### config.mk
export PLATFORM = asap7
export DESIGN_NAME = bst_cmd_interface_flat
export DESIGN_NICKNAME = d
export VERILOG_FILES = /design/src/rtl/bst_cmd_interface_pkg.sv /design/src/rtl/bst_cmd_interface_if.sv /design/src/rtl/bst_cmd_interface.sv /design/src/flat_wrapper.sv
export SDC_FILE = /design/constraint.sdc
export NUM_CORES = 1
export LEC_CHECK = 0
export BUFFER_PORTS_ARGS = -buffer_cell BUFx2_ASAP7_75t_R
export CORE_MARGIN = 1.2
export CORE_UTILIZATION = 40
export CORNER = WC
export DETAILED_ROUTE_END_ITERATION = 8
export PLACE_DENSITY = 0.78
export SLEW_MARGIN = 20
export SYNTH_ARGS = -nofsm -noshare
export SYNTH_HDL_FRONTEND = slang
export SYNTH_SLANG_ARGS = --single-unit
export TNS_END_PERCENT = 5
### constraint.sdc
# times in ps, capacitances in fF
create_clock -name aclk -period 360 [get_ports aclk]
set_input_delay 54 -clock aclk [delete_from_list [all_inputs] [get_ports aclk]]
set_output_delay 54 -clock aclk [all_outputs]
set_load 5 [all_outputs]
### src/rtl/bst_cmd_interface_pkg.sv
// Shared definitions for the BST command front-end: opcodes, status codes,
// FSM states and the bit offsets of the command/completion beat fields.
package bster_pkg;

  localparam logic [7:0] OP_INSERT = 8'h01;
  localparam logic [7:0] OP_SEARCH = 8'h02;
  localparam logic [7:0] OP_DELETE = 8'h03;

  localparam logic [7:0] STAT_OK          = 8'h00;
  localparam logic [7:0] STAT_ILLEGAL_CMD = 8'h80;

  typedef enum logic [1:0] {
    ST_IDLE,
    ST_ISSUE,
    ST_WAIT_CPL,
    ST_SEND_CPL
  } state_t;

  // Both beats share one layout: [7:0] code, then token, then payload.
  localparam int FLD_CODE_LSB = 0;
  localparam int FLD_TOK_LSB  = 8;

  function automatic int fld_data_lsb(int tw);
    return FLD_TOK_LSB + tw;
  endfunction

  function automatic int fld_total(int tw, int pw);
    return FLD_TOK_LSB + tw + pw;
  endfunction

  function automatic logic op_is_legal(logic [7:0] op);
    return (op == OP_INSERT) || (op == OP_SEARCH) || (op == OP_DELETE);
  endfunction

endpackage

### src/rtl/bst_cmd_interface_if.sv
// Handshake bundle between the host/engine side and the command front-end.
// slave = the front-end itself, master = whatever drives it.
interface bst_cmd_interface_if #(
  parameter int TOKEN_WIDTH   = 8,
  parameter int PAYLOAD_WIDTH = 32,
  parameter int AXI4S_WIDTH   = 128
);
  logic                     cmd_tvalid;
  logic                     cmd_tready;
  logic [AXI4S_WIDTH-1:0]   cmd_tdata;

  logic                     itf_valid;
  logic                     itf_ready;
  logic [7:0]               itf_cmd;
  logic [TOKEN_WIDTH-1:0]   itf_token;
  logic [PAYLOAD_WIDTH-1:0] itf_data;

  logic                     eng_cpl_valid;
  logic                     eng_cpl_ready;
  logic [7:0]               eng_cpl_status;
  logic [TOKEN_WIDTH-1:0]   eng_cpl_token;
  logic [PAYLOAD_WIDTH-1:0] eng_cpl_data;

  logic                     cpl_tvalid;
  logic                     cpl_tready;
  logic [AXI4S_WIDTH-1:0]   cpl_tdata;

  modport slave (
    input  cmd_tvalid, cmd_tdata, itf_ready,
           eng_cpl_valid, eng_cpl_status, eng_cpl_token, eng_cpl_data,
           cpl_tready,
    output cmd_tready, itf_valid, itf_cmd, itf_token, itf_data,
           eng_cpl_ready, cpl_tvalid, cpl_tdata
  );

  modport master (
    output cmd_tvalid, cmd_tdata, itf_ready,
           eng_cpl_valid, eng_cpl_status, eng_cpl_token, eng_cpl_data,
           cpl_tready,
    input  cmd_tready, itf_valid, itf_cmd, itf_token, itf_data,
           eng_cpl_ready, cpl_tvalid, cpl_tdata
  );
endinterface

### src/rtl/bst_cmd_interface.sv
// BST command front-end: takes one AXI4-Stream command beat, rejects illegal
// opcodes locally, forwards legal ones to the engine and returns the engine
// completion as one AXI4-Stream beat. One command in flight at a time.
// Every output is a decode of registered state, so no input reaches an
// output combinationally.
module bst_cmd_interface
  import bster_pkg::*;
#(
  parameter int TOKEN_WIDTH   = 8,
  parameter int PAYLOAD_WIDTH = 32,
  parameter int AXI4S_WIDTH   = 128
) (
  input  logic aclk,
  input  logic aresetn,   // active-high synchronous reset despite the name
  bst_cmd_interface_if.slave bus
);

  localparam int DATA_LSB   = fld_data_lsb(TOKEN_WIDTH);
  localparam int FIELD_BITS = fld_total(TOKEN_WIDTH, PAYLOAD_WIDTH);

  if (FIELD_BITS > AXI4S_WIDTH) begin : g_width_check
    $error("bst_cmd_interface: TOKEN_WIDTH+PAYLOAD_WIDTH+8 exceeds AXI4S_WIDTH");
  end

  // Command bits above the packed fields carry nothing for us.
  if (FIELD_BITS < AXI4S_WIDTH) begin : g_hi_unused
    logic w_unused_hi;
    assign w_unused_hi = ^bus.cmd_tdata[AXI4S_WIDTH-1:FIELD_BITS];
  end

  state_t                   r_state;
  state_t                   w_next_state;

  logic [7:0]               r_op;
  logic [TOKEN_WIDTH-1:0]   r_tok;
  logic [PAYLOAD_WIDTH-1:0] r_pay;

  logic [7:0]               r_cpl_st;
  logic [TOKEN_WIDTH-1:0]   r_cpl_tok;
  logic [PAYLOAD_WIDTH-1:0] r_cpl_data;

  logic [7:0]               w_in_op;
  logic [TOKEN_WIDTH-1:0]   w_in_tok;
  logic [PAYLOAD_WIDTH-1:0] w_in_pay;
  logic                     w_cmd_hs;
  logic                     w_eng_hs;

  assign w_in_op  = bus.cmd_tdata[FLD_CODE_LSB +: 8];
  assign w_in_tok = bus.cmd_tdata[FLD_TOK_LSB +: TOKEN_WIDTH];
  assign w_in_pay = bus.cmd_tdata[DATA_LSB +: PAYLOAD_WIDTH];
  assign w_cmd_hs = (r_state == ST_IDLE) && bus.cmd_tvalid;
  assign w_eng_hs = (r_state == ST_WAIT_CPL) && bus.eng_cpl_valid;

  // State register; reset drops any in-flight command or completion.
  always_ff @(posedge aclk) begin
    if (aresetn) r_state <= ST_IDLE;
    else         r_state <= w_next_state;
  end

  // Next-state decode; an illegal opcode skips the engine entirely.
  always_comb begin
    w_next_state = r_state;
    unique case (r_state)
      ST_IDLE:     if (bus.cmd_tvalid)
                     w_next_state = op_is_legal(w_in_op) ? ST_ISSUE : ST_SEND_CPL;
      ST_ISSUE:    if (bus.itf_ready)     w_next_state = ST_WAIT_CPL;
      ST_WAIT_CPL: if (bus.eng_cpl_valid) w_next_state = ST_SEND_CPL;
      ST_SEND_CPL: if (bus.cpl_tready)    w_next_state = ST_IDLE;
      default:                            w_next_state = ST_IDLE;
    endcase
  end

  // Capture command fields on acceptance; these drive the engine request.
  always_ff @(posedge aclk) begin
    if (aresetn) begin
      r_op  <= '0;
      r_tok <= '0;
      r_pay <= '0;
    end else if (w_cmd_hs) begin
      r_op  <= w_in_op;
      r_tok <= w_in_tok;
      r_pay <= w_in_pay;
    end
  end

  // Completion register: local ILLEGAL_CMD on a bad opcode, else engine result.
  always_ff @(posedge aclk) begin
    if (aresetn) begin
      r_cpl_st   <= '0;
      r_cpl_tok  <= '0;
      r_cpl_data <= '0;
    end else if (w_cmd_hs && !op_is_legal(w_in_op)) begin
      r_cpl_st   <= STAT_ILLEGAL_CMD;
      r_cpl_tok  <= w_in_tok;
      r_cpl_data <= '0;
    end else if (w_eng_hs) begin
      r_cpl_st   <= bus.eng_cpl_status;
      r_cpl_tok  <= bus.eng_cpl_token;
      r_cpl_data <= bus.eng_cpl_data;
    end
  end

  // Output decode from registered state only; unused completion bits stay 0.
  always_comb begin
    bus.cmd_tready    = (r_state == ST_IDLE);
    bus.itf_valid     = (r_state == ST_ISSUE);
    bus.eng_cpl_ready = (r_state == ST_WAIT_CPL);
    bus.cpl_tvalid    = (r_state == ST_SEND_CPL);
    bus.itf_cmd       = r_op;
    bus.itf_token     = r_tok;
    bus.itf_data      = r_pay;
    bus.cpl_tdata     = '0;
    bus.cpl_tdata[FLD_CODE_LSB +: 8]         = r_cpl_st;
    bus.cpl_tdata[FLD_TOK_LSB +: TOKEN_WIDTH] = r_cpl_tok;
    bus.cpl_tdata[DATA_LSB +: PAYLOAD_WIDTH]  = r_cpl_data;
  end

endmodule

### src/flat_wrapper.sv
// flat-port wrapper written by rule: the top's interface ports become plain ports
module bst_cmd_interface_flat import bster_pkg::*;
#(
  parameter int TOKEN_WIDTH   = 8,
  parameter int PAYLOAD_WIDTH = 32,
  parameter int AXI4S_WIDTH   = 128
)
  (aclk, aresetn, bus_cmd_tvalid, bus_cmd_tdata, bus_itf_ready, bus_eng_cpl_valid, bus_eng_cpl_status, bus_eng_cpl_token, bus_eng_cpl_data, bus_cpl_tready, bus_cmd_tready, bus_itf_valid, bus_itf_cmd, bus_itf_token, bus_itf_data, bus_eng_cpl_ready, bus_cpl_tvalid, bus_cpl_tdata);
  bst_cmd_interface_if #(.TOKEN_WIDTH(TOKEN_WIDTH), .PAYLOAD_WIDTH(PAYLOAD_WIDTH), .AXI4S_WIDTH(AXI4S_WIDTH)) bus_i ();
  input  logic aclk;
  input  logic aresetn;
  input wire logic [$bits(bus_i.cmd_tvalid)-1:0] bus_cmd_tvalid;
  input wire logic [$bits(bus_i.cmd_tdata)-1:0] bus_cmd_tdata;
  input wire logic [$bits(bus_i.itf_ready)-1:0] bus_itf_ready;
  input wire logic [$bits(bus_i.eng_cpl_valid)-1:0] bus_eng_cpl_valid;
  input wire logic [$bits(bus_i.eng_cpl_status)-1:0] bus_eng_cpl_status;
  input wire logic [$bits(bus_i.eng_cpl_token)-1:0] bus_eng_cpl_token;
  input wire logic [$bits(bus_i.eng_cpl_data)-1:0] bus_eng_cpl_data;
  input wire logic [$bits(bus_i.cpl_tready)-1:0] bus_cpl_tready;
  output wire logic [$bits(bus_i.cmd_tready)-1:0] bus_cmd_tready;
  output wire logic [$bits(bus_i.itf_valid)-1:0] bus_itf_valid;
  output wire logic [$bits(bus_i.itf_cmd)-1:0] bus_itf_cmd;
  output wire logic [$bits(bus_i.itf_token)-1:0] bus_itf_token;
  output wire logic [$bits(bus_i.itf_data)-1:0] bus_itf_data;
  output wire logic [$bits(bus_i.eng_cpl_ready)-1:0] bus_eng_cpl_ready;
  output wire logic [$bits(bus_i.cpl_tvalid)-1:0] bus_cpl_tvalid;
  output wire logic [$bits(bus_i.cpl_tdata)-1:0] bus_cpl_tdata;
  assign bus_i.cmd_tvalid = bus_cmd_tvalid;
  assign bus_i.cmd_tdata = bus_cmd_tdata;
  assign bus_i.itf_ready = bus_itf_ready;
  assign bus_i.eng_cpl_valid = bus_eng_cpl_valid;
  assign bus_i.eng_cpl_status = bus_eng_cpl_status;
  assign bus_i.eng_cpl_token = bus_eng_cpl_token;
  assign bus_i.eng_cpl_data = bus_eng_cpl_data;
  assign bus_i.cpl_tready = bus_cpl_tready;
  assign bus_cmd_tready = bus_i.cmd_tready;
  assign bus_itf_valid = bus_i.itf_valid;
  assign bus_itf_cmd = bus_i.itf_cmd;
  assign bus_itf_token = bus_i.itf_token;
  assign bus_itf_data = bus_i.itf_data;
  assign bus_eng_cpl_ready = bus_i.eng_cpl_ready;
  assign bus_cpl_tvalid = bus_i.cpl_tvalid;
  assign bus_cpl_tdata = bus_i.cpl_tdata;
  bst_cmd_interface #(.TOKEN_WIDTH(TOKEN_WIDTH), .PAYLOAD_WIDTH(PAYLOAD_WIDTH), .AXI4S_WIDTH(AXI4S_WIDTH)) u_core (.aclk(aclk), .aresetn(aresetn), .bus(bus_i));
endmodule
# Yosys cells after proc, flatten, opt, wreduce, memory -nomap -nowiden
# Index checks and enable logic that the tools add are counted.
dict set report word_totals {
  reg_bits 98
  input_bits 182
  wordCells 38
  output_inout_bits 180
}
dict set report op_classes {
  n_reduce_logical 10
  muxes 10
  n_eq_ne 10
}
# op n
set op_table {}
lappend op_table {{two-way mux 8 bit} 4}
lappend op_table {{== test 8 x 2 -> 1 bit, second input constant} 2}
lappend op_table {{two-way mux 2 bit} 5}
lappend op_table {{== test 8 x 1 -> 1 bit, second input constant} 1}
lappend op_table {{!= test 2 bit, second input constant} 4}
lappend op_table {{one-hot mux 2 bit (4 select lines)} 1}
lappend op_table {{== test 2 bit, second input constant} 2}
lappend op_table {{AND reduction 4 bit} 1}
lappend op_table {{logical AND 1 bit} 3}
lappend op_table {{== test 2 x 1 -> 1 bit, second input constant} 1}
lappend op_table {{zero test 2 bit} 1}
lappend op_table {{logical OR 1 bit} 2}
lappend op_table {{nonzero test 2 bit} 1}
lappend op_table {{OR reduction 2 bit} 1}
lappend op_table {{zero test 1 bit} 1}

# Logic depth before layout (Yosys ltp)
# Gate-level depths: netlist of the first run.
dict set report logic_depth {
  depth_word 6
  depth_mapped 9
  depth_no_buf 4
}

# Worst setup path before layout of the first run
# OpenSTA, ideal clock, no wires.
dict set report synth_path {
  path_kind {register to register}
  start {register u_core.r_state[1]}
  end {register u_core.r_cpl_data[21]}
  setup_time_ps 7.9
  stages_incl_launch_ff 10
  path_buffers 5
  slack_ps -40.1
  arrival_ps 392.2
  cell_sequence {DFFHQNx1 BUFx6f AND3x1 BUFx6f OA31x2 NOR2x2 BUFx6f BUFx6f OA211x2 BUFx6f}
}
dict set report synth_between {
  elab_chain_len 4
}
# item line_no
set synth_lines {}
lappend synth_lines {{start: declaration} bst_cmd_interface.sv:31} ;# state_t r_state;
lappend synth_lines {{start signal: assignment} bst_cmd_interface.sv:57} ;# else r_state <= w_next_state;
lappend synth_lines {{zero test 2 bit} bst_cmd_interface.sv:51} ;# assign w_cmd_hs = (r_state == ST_IDLE) && bus.cmd_tvalid;
lappend synth_lines {{logical AND 1 bit} bst_cmd_interface.sv:51}
lappend synth_lines {{logical AND 1 bit} bst_cmd_interface.sv:92} ;# end else if (w_cmd_hs && !op_is_legal(w_in_op)) begin
lappend synth_lines {{OR reduction 2 bit (no line)} --}
lappend synth_lines {{end signal: assignment} bst_cmd_interface.sv:99} ;# r_cpl_data <= bus.eng_cpl_data;
lappend synth_lines {{end: declaration} bst_cmd_interface.sv:40} ;# logic [PAYLOAD_WIDTH-1:0] r_cpl_data;
# Several ways; a longest one is shown, not always the timed one.
# A chain may end at the register's enable or synchronous reset.

# Final worst setup path of the first run
dict set report layout_path {
  start {register u_core.r_state[1]}
  end {output bus_itf_valid}
}
dict set report layout_between {
  elab_chain_len 1
}
# item line_no
set layout_lines {}
lappend layout_lines {{== test 2 x 1 -> 1 bit} bst_cmd_interface.sv:106} ;# bus.itf_valid = (r_state == ST_ISSUE);
lappend layout_lines {{end: declaration} flat_wrapper.sv:21} ;# output wire logic [$bits(bus_i.itf_valid)-1:0] bus_itf_valid;
# Every way passes these cells.

==> impl_metrics.toml, run 1 <==
[sta]
setup_tns_ps = -28.6
hold_slack_ps = 14.8
setup_ws_ps = -7.00
tightest_slew_ps = 107
skew_ps = 6.02
slew_viol_final = 0
setup_violations = 13
slew_headroom_pct = 66.6
fin_crit_sh_pct = 102
hold_viol_final = 0
clock.fmax_ghz = 2.72
period_minus_slack_ps = 367
rsz0062_at_grt = "yes"

[critical_path]
crit_buf_inv = 3
critPathArrivalTime_ps = 313
r2r-start = "u_core.r_state[1]"
cp.required_ps = 306
critical_path.cell_chain = "BUFx6f -> BUFx12f -> AND2x2 -> BUFx6f"
critPathCaptureType = "primary output"
path_common_cell = "BUFx6f"
crit_slowest_cell = "DFFHQNx1"
startpoint = "u_core.r_state[1]"
slowest_delay_ps = 92
cp_max_fo = 6
critPathKind = "reg2out"
worstSetupStartpointType = "flop"
critPathTopFamily = "buffers and inverters"

[die]
core_area_um2 = 177
die_w_um = 15.9
start_util_pct = 40.9
rows = 49
die_h_um = 15.9
dieArea_um2 = 252
ios = 362

[outcome]
status = "complete, but fails checks"
violations = "setup timing"

[clock_tree]
clock_latency_ps = 94
cts_buffers = 9
clk_pin_slew_ps = 44
cts.sink_count = 98
cts_max_level = 3
cts_max_path_buffers = 2
cts_tree = "built"
ctsRootBufferMaster = "BUFx4"

[pwr]
cellPowerDensity_mw_per_mm2 = 7610
clkPwrFrac_pct = 21.2
p_int_mw = 0.443
power.share.combinational_pct = 34.4
ir_drop_uv = 1990
switching_share_pct = 32.7
cellLeakagePower_nw = 1100
p_switching_mw = 0.216
p_seq_share_pct = 44.4

[global_route]
gr-total-overflow = 0
grt_pass1_wl_mm = 2.48
grt_max_degree = 45
track_usage_pct = 7.83
grt_pass1_vias = 5024

[detailed_routing]
dr_wl_m4_um = 310
drt_first_pass_iters = 4
routedWlPerCell_um = 1.89
wl_m2_um = 599
vias_per_cell = 5.82
drt_iter0_drc = 81
num_vias = 5235
top_layer_used = "M5"
m3_length_um = 653
ant_nets = 0
post-route-drc-count = 0
drt-total-wl_mm = 1.70

[cells_and_area]
final_common_cell = "BUFx2"
drive_gt1_share_pct = 59.9
multi_input_area_um2 = 24.0
antenna_cells = 0
nNetsFinal = 980
fillers = 910
syn2layout_area_growth_pct = 19.5
regArea_um2 = 28.6
final_cell_mix = "BUFx2 (257), INVx1 (101), DFFHQNx1 (98), OA211x2 (88), OR2x2 (84)"

[synthesis]
yosysWarnings = 1
syn_inst = 631
yosysUniqueCellTypes = 22
yosys.area.top_type = "DFFHQNx1"
ys_seq_elements = 98
yosysTopAreaCellShare_pct = 39.4
avgSynthCellArea_um2 = 0.115
synth-seq-area-share_pct = 39.4
synth.area.top_cells = "DFFHQNx1 (39%), BUFx2 (19%), OA211x2 (14%), OR2x2 (10%), INVx1 (6.3%)"
netlist_area_um2 = 72.5

[placed_design]
post-place-ws_ps = 3.06
hpwlAfterDp_mm = 1.27
io_buffers = 201
gp_congestion = 0.547

[hold_path]
hold_path_class = "in2reg"
hp-start = "bus_eng_cpl_token[7]"

[run]
cap_violations = 0
[timing repair]
action | 4_1_cts | 5_1_grt
gates resized for setup | 30 | 6
setup buffers | 6 | 1
pin swaps | 0 | 2
hold endpoints to repair | 34 | 10
setup endpoints to repair | 25 | 80
hold buffers | 39 | 10
cloned | 0 | 0
[per-stage QoR]
| stage | cells | power [mW] | utilization [%] | cell area [um^2] |
|---|---|---|---|---|
| 2_1_floorplan | 710 | 0.495 | - | 76.0 |
| 3_3_place_gp | 829 | 0.513 | 45.1 | 79.9 |
| 3_5_place_dp | 829 | 0.514 | 45.1 | 79.9 |
| 4_1_cts | 889 | 0.661 | 48.4 | 85.7 |
| 5_1_grt | 900 | 0.681 | 48.9 | 86.7 |
| 6_report | 900 | 0.660 | 48.9 | 86.7 |
[final timing paths]
path | cells after the start | end | slack [ps]
max | 4 | bus_itf_valid | -7
min | 4 | u_core.r_cpl_tok[7] | 15
max reg2reg | 6 | u_core.r_cpl_data[3] | -2
min reg2reg | 2 | u_core.r_cpl_tok[3] | 98
[registers in the layout, indices dropped and copies added (netlist names)]
name / cells
u_core.bus.itf_cmd: 8
u_core.r_state: 2
u_core.r_cpl_st: 8
u_core.r_cpl_data: 32
u_core.bus.itf_token: 8
u_core.bus.itf_data: 32
u_core.r_cpl_tok: 8
[metal layers]
metal	up-vias	GRT usage, %
M4	147	6.28
M1	2075	-
M7	-	0
M3	432	13.0
M5	0	3.80
M2	2581	16.1
M6	0	0
[power by group through the flow]
stage | registers (mW) | clock network [mW] | logic, mW
final | 0.293 | 0.140 | 0.227
after global placement | 0.303 | 0 | 0.210
after floorplan | 0.303 | 0 | 0.192
after global routing | 0.294 | 0.150 | 0.237
after CTS | 0.293 | 0.143 | 0.224
after detailed placement | 0.304 | 0 | 0.210
[final cells by class]
| type | count | area share (%) |
|---|---|---|
| clock inverters | 1 | 0.0841 |
| clock buffers | 14 | 1.78 |
| tie cells | 80 | 4.04 |
| multi-input cells | 229 | 27.6 |
| well taps | 98 | 3.30 |
| repair buffers | 276 | 24.9 |
| inverters | 104 | 5.33 |
| flip-flops and latches | 98 | 33.0 |
[tightest hold or removal path, cell delays in order]
cell and delay [ps]:
BUFx2 23, BUFx2 28, AOI22x1 16, AOI21x1 15
[cells in the mapped netlist]
| library cell | number |
|---|---|
| AOI211x1 | 4 |
| AOI21x1 | 9 |
| AND3x1 | 3 |
| AO221x1 | 1 |
| TIELOx1 | 1 |
| OAI21x1 | 1 |
| OR4x1 | 2 |
| OA21x2 | 2 |
| OR3x1 | 6 |
| NOR2x1 | 3 |
| NAND2x1 | 7 |
| DFFHQNx1 | 98 |
| AOI22x1 | 4 |
| BUFx2 | 185 |
| NOR2x2 | 1 |
| INVx1 | 104 |
| AND4x1 | 4 |
| OR2x2 | 84 |
| AND2x2 | 9 |
| OA31x2 | 1 |
| BUFx6f | 14 |
| OA211x2 | 88 |
[kinds of logic after synthesis]
| family | share of synthesized area [%] |
|---|---|
| buffers and inverters | 27.7 |
| AND/OR/NAND/NOR | 14.6 |
| AO/OA/AOI/OAI | 18.3 |
| flip-flops | 39.4 |
| other | 0.0603 |
Power figures use the tool's default switching activity.
==> run 2: changes to the inputs <==
--- a/config.mk
+++ b/config.mk
@@ -10,7 +10,7 @@
 export CORE_UTILIZATION = 40
 export CORNER = WC
 export DETAILED_ROUTE_END_ITERATION = 8
-export PLACE_DENSITY = 0.78
+export PLACE_DENSITY = 0.75
 export SLEW_MARGIN = 20
 export SYNTH_ARGS = -nofsm -noshare
 export SYNTH_HDL_FRONTEND = slang
==> constraint.sdc (replaced) <==
# times in ps, capacitances in fF
create_clock -name aclk -period 457 [get_ports aclk]
set_input_delay 68.55 -clock aclk [delete_from_list [all_inputs] [get_ports aclk]]
set_output_delay 68.55 -clock aclk [all_outputs]
set_load 5 [all_outputs]
==> run 2 against run 1 <==
The flow now finishes without violations. Clock-buffer cell count down 2. Clock power about the same. Worst setup slack better by 41 ps. Critical path type unchanged. Largest cell class unchanged.
==> impl_metrics.toml, run 2 (same netlist as run 1, synthesis figures left out) <==
[outcome]
status = "complete, no violations"

[global_route]
m4_usage_pct = 5.90
grt_pass1_vias = 4766
track_usage_pct = 7.53
grt_pass1_wl_mm = 2.39
grt_max_degree = 49
use_m3_pct = 11.8
use_m2_pct = 15.9
gr-total-overflow = 0
busiest_layer = "M2"

[clock_tree]
cts_max_level = 3
cts_tree = "built"
cts_setup_buffers = 0
ctsRootBufferMaster = "BUFx4"
cts.sink_count = 98
clock_latency_ps = 96
clk_pin_slew_ps = 46
cts_max_path_buffers = 2
cts_buffers = 9

[sta]
hold_viol_final = 0
setup_tns_ps = 0
setup_violations = 0
rsz0062_at_grt = "no"
skew_ps = 6.33
slew_viol_final = 0
hold_slack_ps = 14.0
clock.fmax_ghz = 2.37
fin_crit_sh_pct = 92.5
tightest_slew_ps = 178
slew_headroom_pct = 44.3
period_minus_slack_ps = 423

[cells_and_area]
drive_gt1_share_pct = 56.6
fillers = 925
regArea_um2 = 28.6
multi_input_area_um2 = 23.8
nNetsFinal = 926
final_common_cell = "BUFx2"
antenna_cells = 0
final_cell_mix = "BUFx2 (216), INVx1 (103), DFFHQNx1 (98), OA211x2 (88), OR2x2 (84)"
syn2layout_area_growth_pct = 13.1
final_area_um2 = 82.0

[detailed_routing]
ant_nets = 0
routedWlPerCell_um = 1.91
drt_iter0_drc = 92
post-route-drc-count = 0
drt-total-wl_mm = 1.62
vias_per_cell = 5.77
drt_first_pass_iters = 2
num_vias = 4885

[pwr]
cellPowerDensity_mw_per_mm2 = 6500
cellLeakagePower_nw = 1020
ir_drop_uv = 1570
p_total_mw = 0.533

[hold_path]
hp-start = "bus_cmd_tdata[41]"
worstHoldEndpoint = "u_core.bus.itf_data[25]"
hold_path_class = "in2reg"
hold_depth = 2

[critical_path]
path_common_cell = "BUFx2"
r2r-start = "u_core.r_state[0]"
critical_path.cell_chain = "INVx1 -> BUFx2 -> AND2x2 -> BUFx2"
critPathCaptureType = "primary output"
reg2reg_slack_ps = 40
critPathArrivalTime_ps = 354
worstSetupStartpointType = "flop"
crit_slowest_cell = "DFFHQNx1"
crit_buf_inv = 3
slowest_delay_ps = 112
reg2reg_to = "u_core.r_cpl_data[13]"
cp_max_fo = 6
r2r_cells = 4
critPathKind = "reg2out"
cp.required_ps = 388
critPathTopFamily = "buffers and inverters"

[die]
ios = 362
dieArea_um2 = 252
die_w_um = 15.9
start_util_pct = 40.9
rows = 49
core_area_um2 = 177
die_h_um = 15.9

[placed_design]
dpl_cell_area_um2 = 79.2
io_buffers = 201
hpwlAfterDp_mm = 1.25
gp_congestion = 0.542

[run]
cap_violations = 0
-- run 2: power breakdown --
group          total (mW)  leakage (nW)  internal (mW)  switching [mW]
registers           0.231           265          0.225         0.00528
logic               0.164           714         0.0665          0.0972
clock network       0.138          41.5         0.0686          0.0690
-- run 2: worst reg2reg max path: cells and delay by family (launching register included) --
family / cells / stage delay (ps)
compound gates: 2 / 168
flops: 1 / 111
simple gates: 2 / 134
-- run 2: how the worst max path moves through the flow --
stage / from / endpoint / cells after the start / slack [ps]
after floorplan: u_core.r_state[1] / u_core.r_cpl_data[21] / 9 / 57
after global placement: u_core.r_state[0] / u_core.r_cpl_data[21] / 4 / 44
after detailed placement: u_core.r_state[0] / u_core.r_cpl_data[23] / 4 / 44
after CTS: u_core.r_state[0] / bus_itf_valid / 4 / 30
after global routing: u_core.r_state[0] / bus_itf_valid / 4 / 15
final: u_core.r_state[0] / bus_itf_valid / 4 / 34
-- run 2: routing by layer --
layer	routed length (um)	vias to the layer above
M7	0	-
M1	-	1968
M2	595	2372
M5	146	0
M3	579	406
M6	0	0
M4	297	139
-- run 2: cell type report --
class,count,share of cell area [%]
Inverter,104,5.56
Timing Repair Buffer,222,20.1
Tie cell,80,4.27
Sequential cell,98,34.8
Multi-Input combinational cell,229,29.1
Clock inverter,4,0.391
Clock buffer,12,2.33
Tap cell,98,3.48
-- run 2: timing repair --
action	CTS	global route
gates resized for setup	0	0
hold endpoints to repair	4	1
hold buffers	7	1
-- run 2: per-stage QoR --
stage          setup slack, ps  cells  utilization, %
2_1_floorplan             56.9    710               -
3_3_place_gp              44.3    823            44.7
3_5_place_dp              43.7    823            44.7
4_1_cts                   29.6    846            46.2
5_1_grt                   14.7    847            46.3
6_report                  34.3    847            46.3
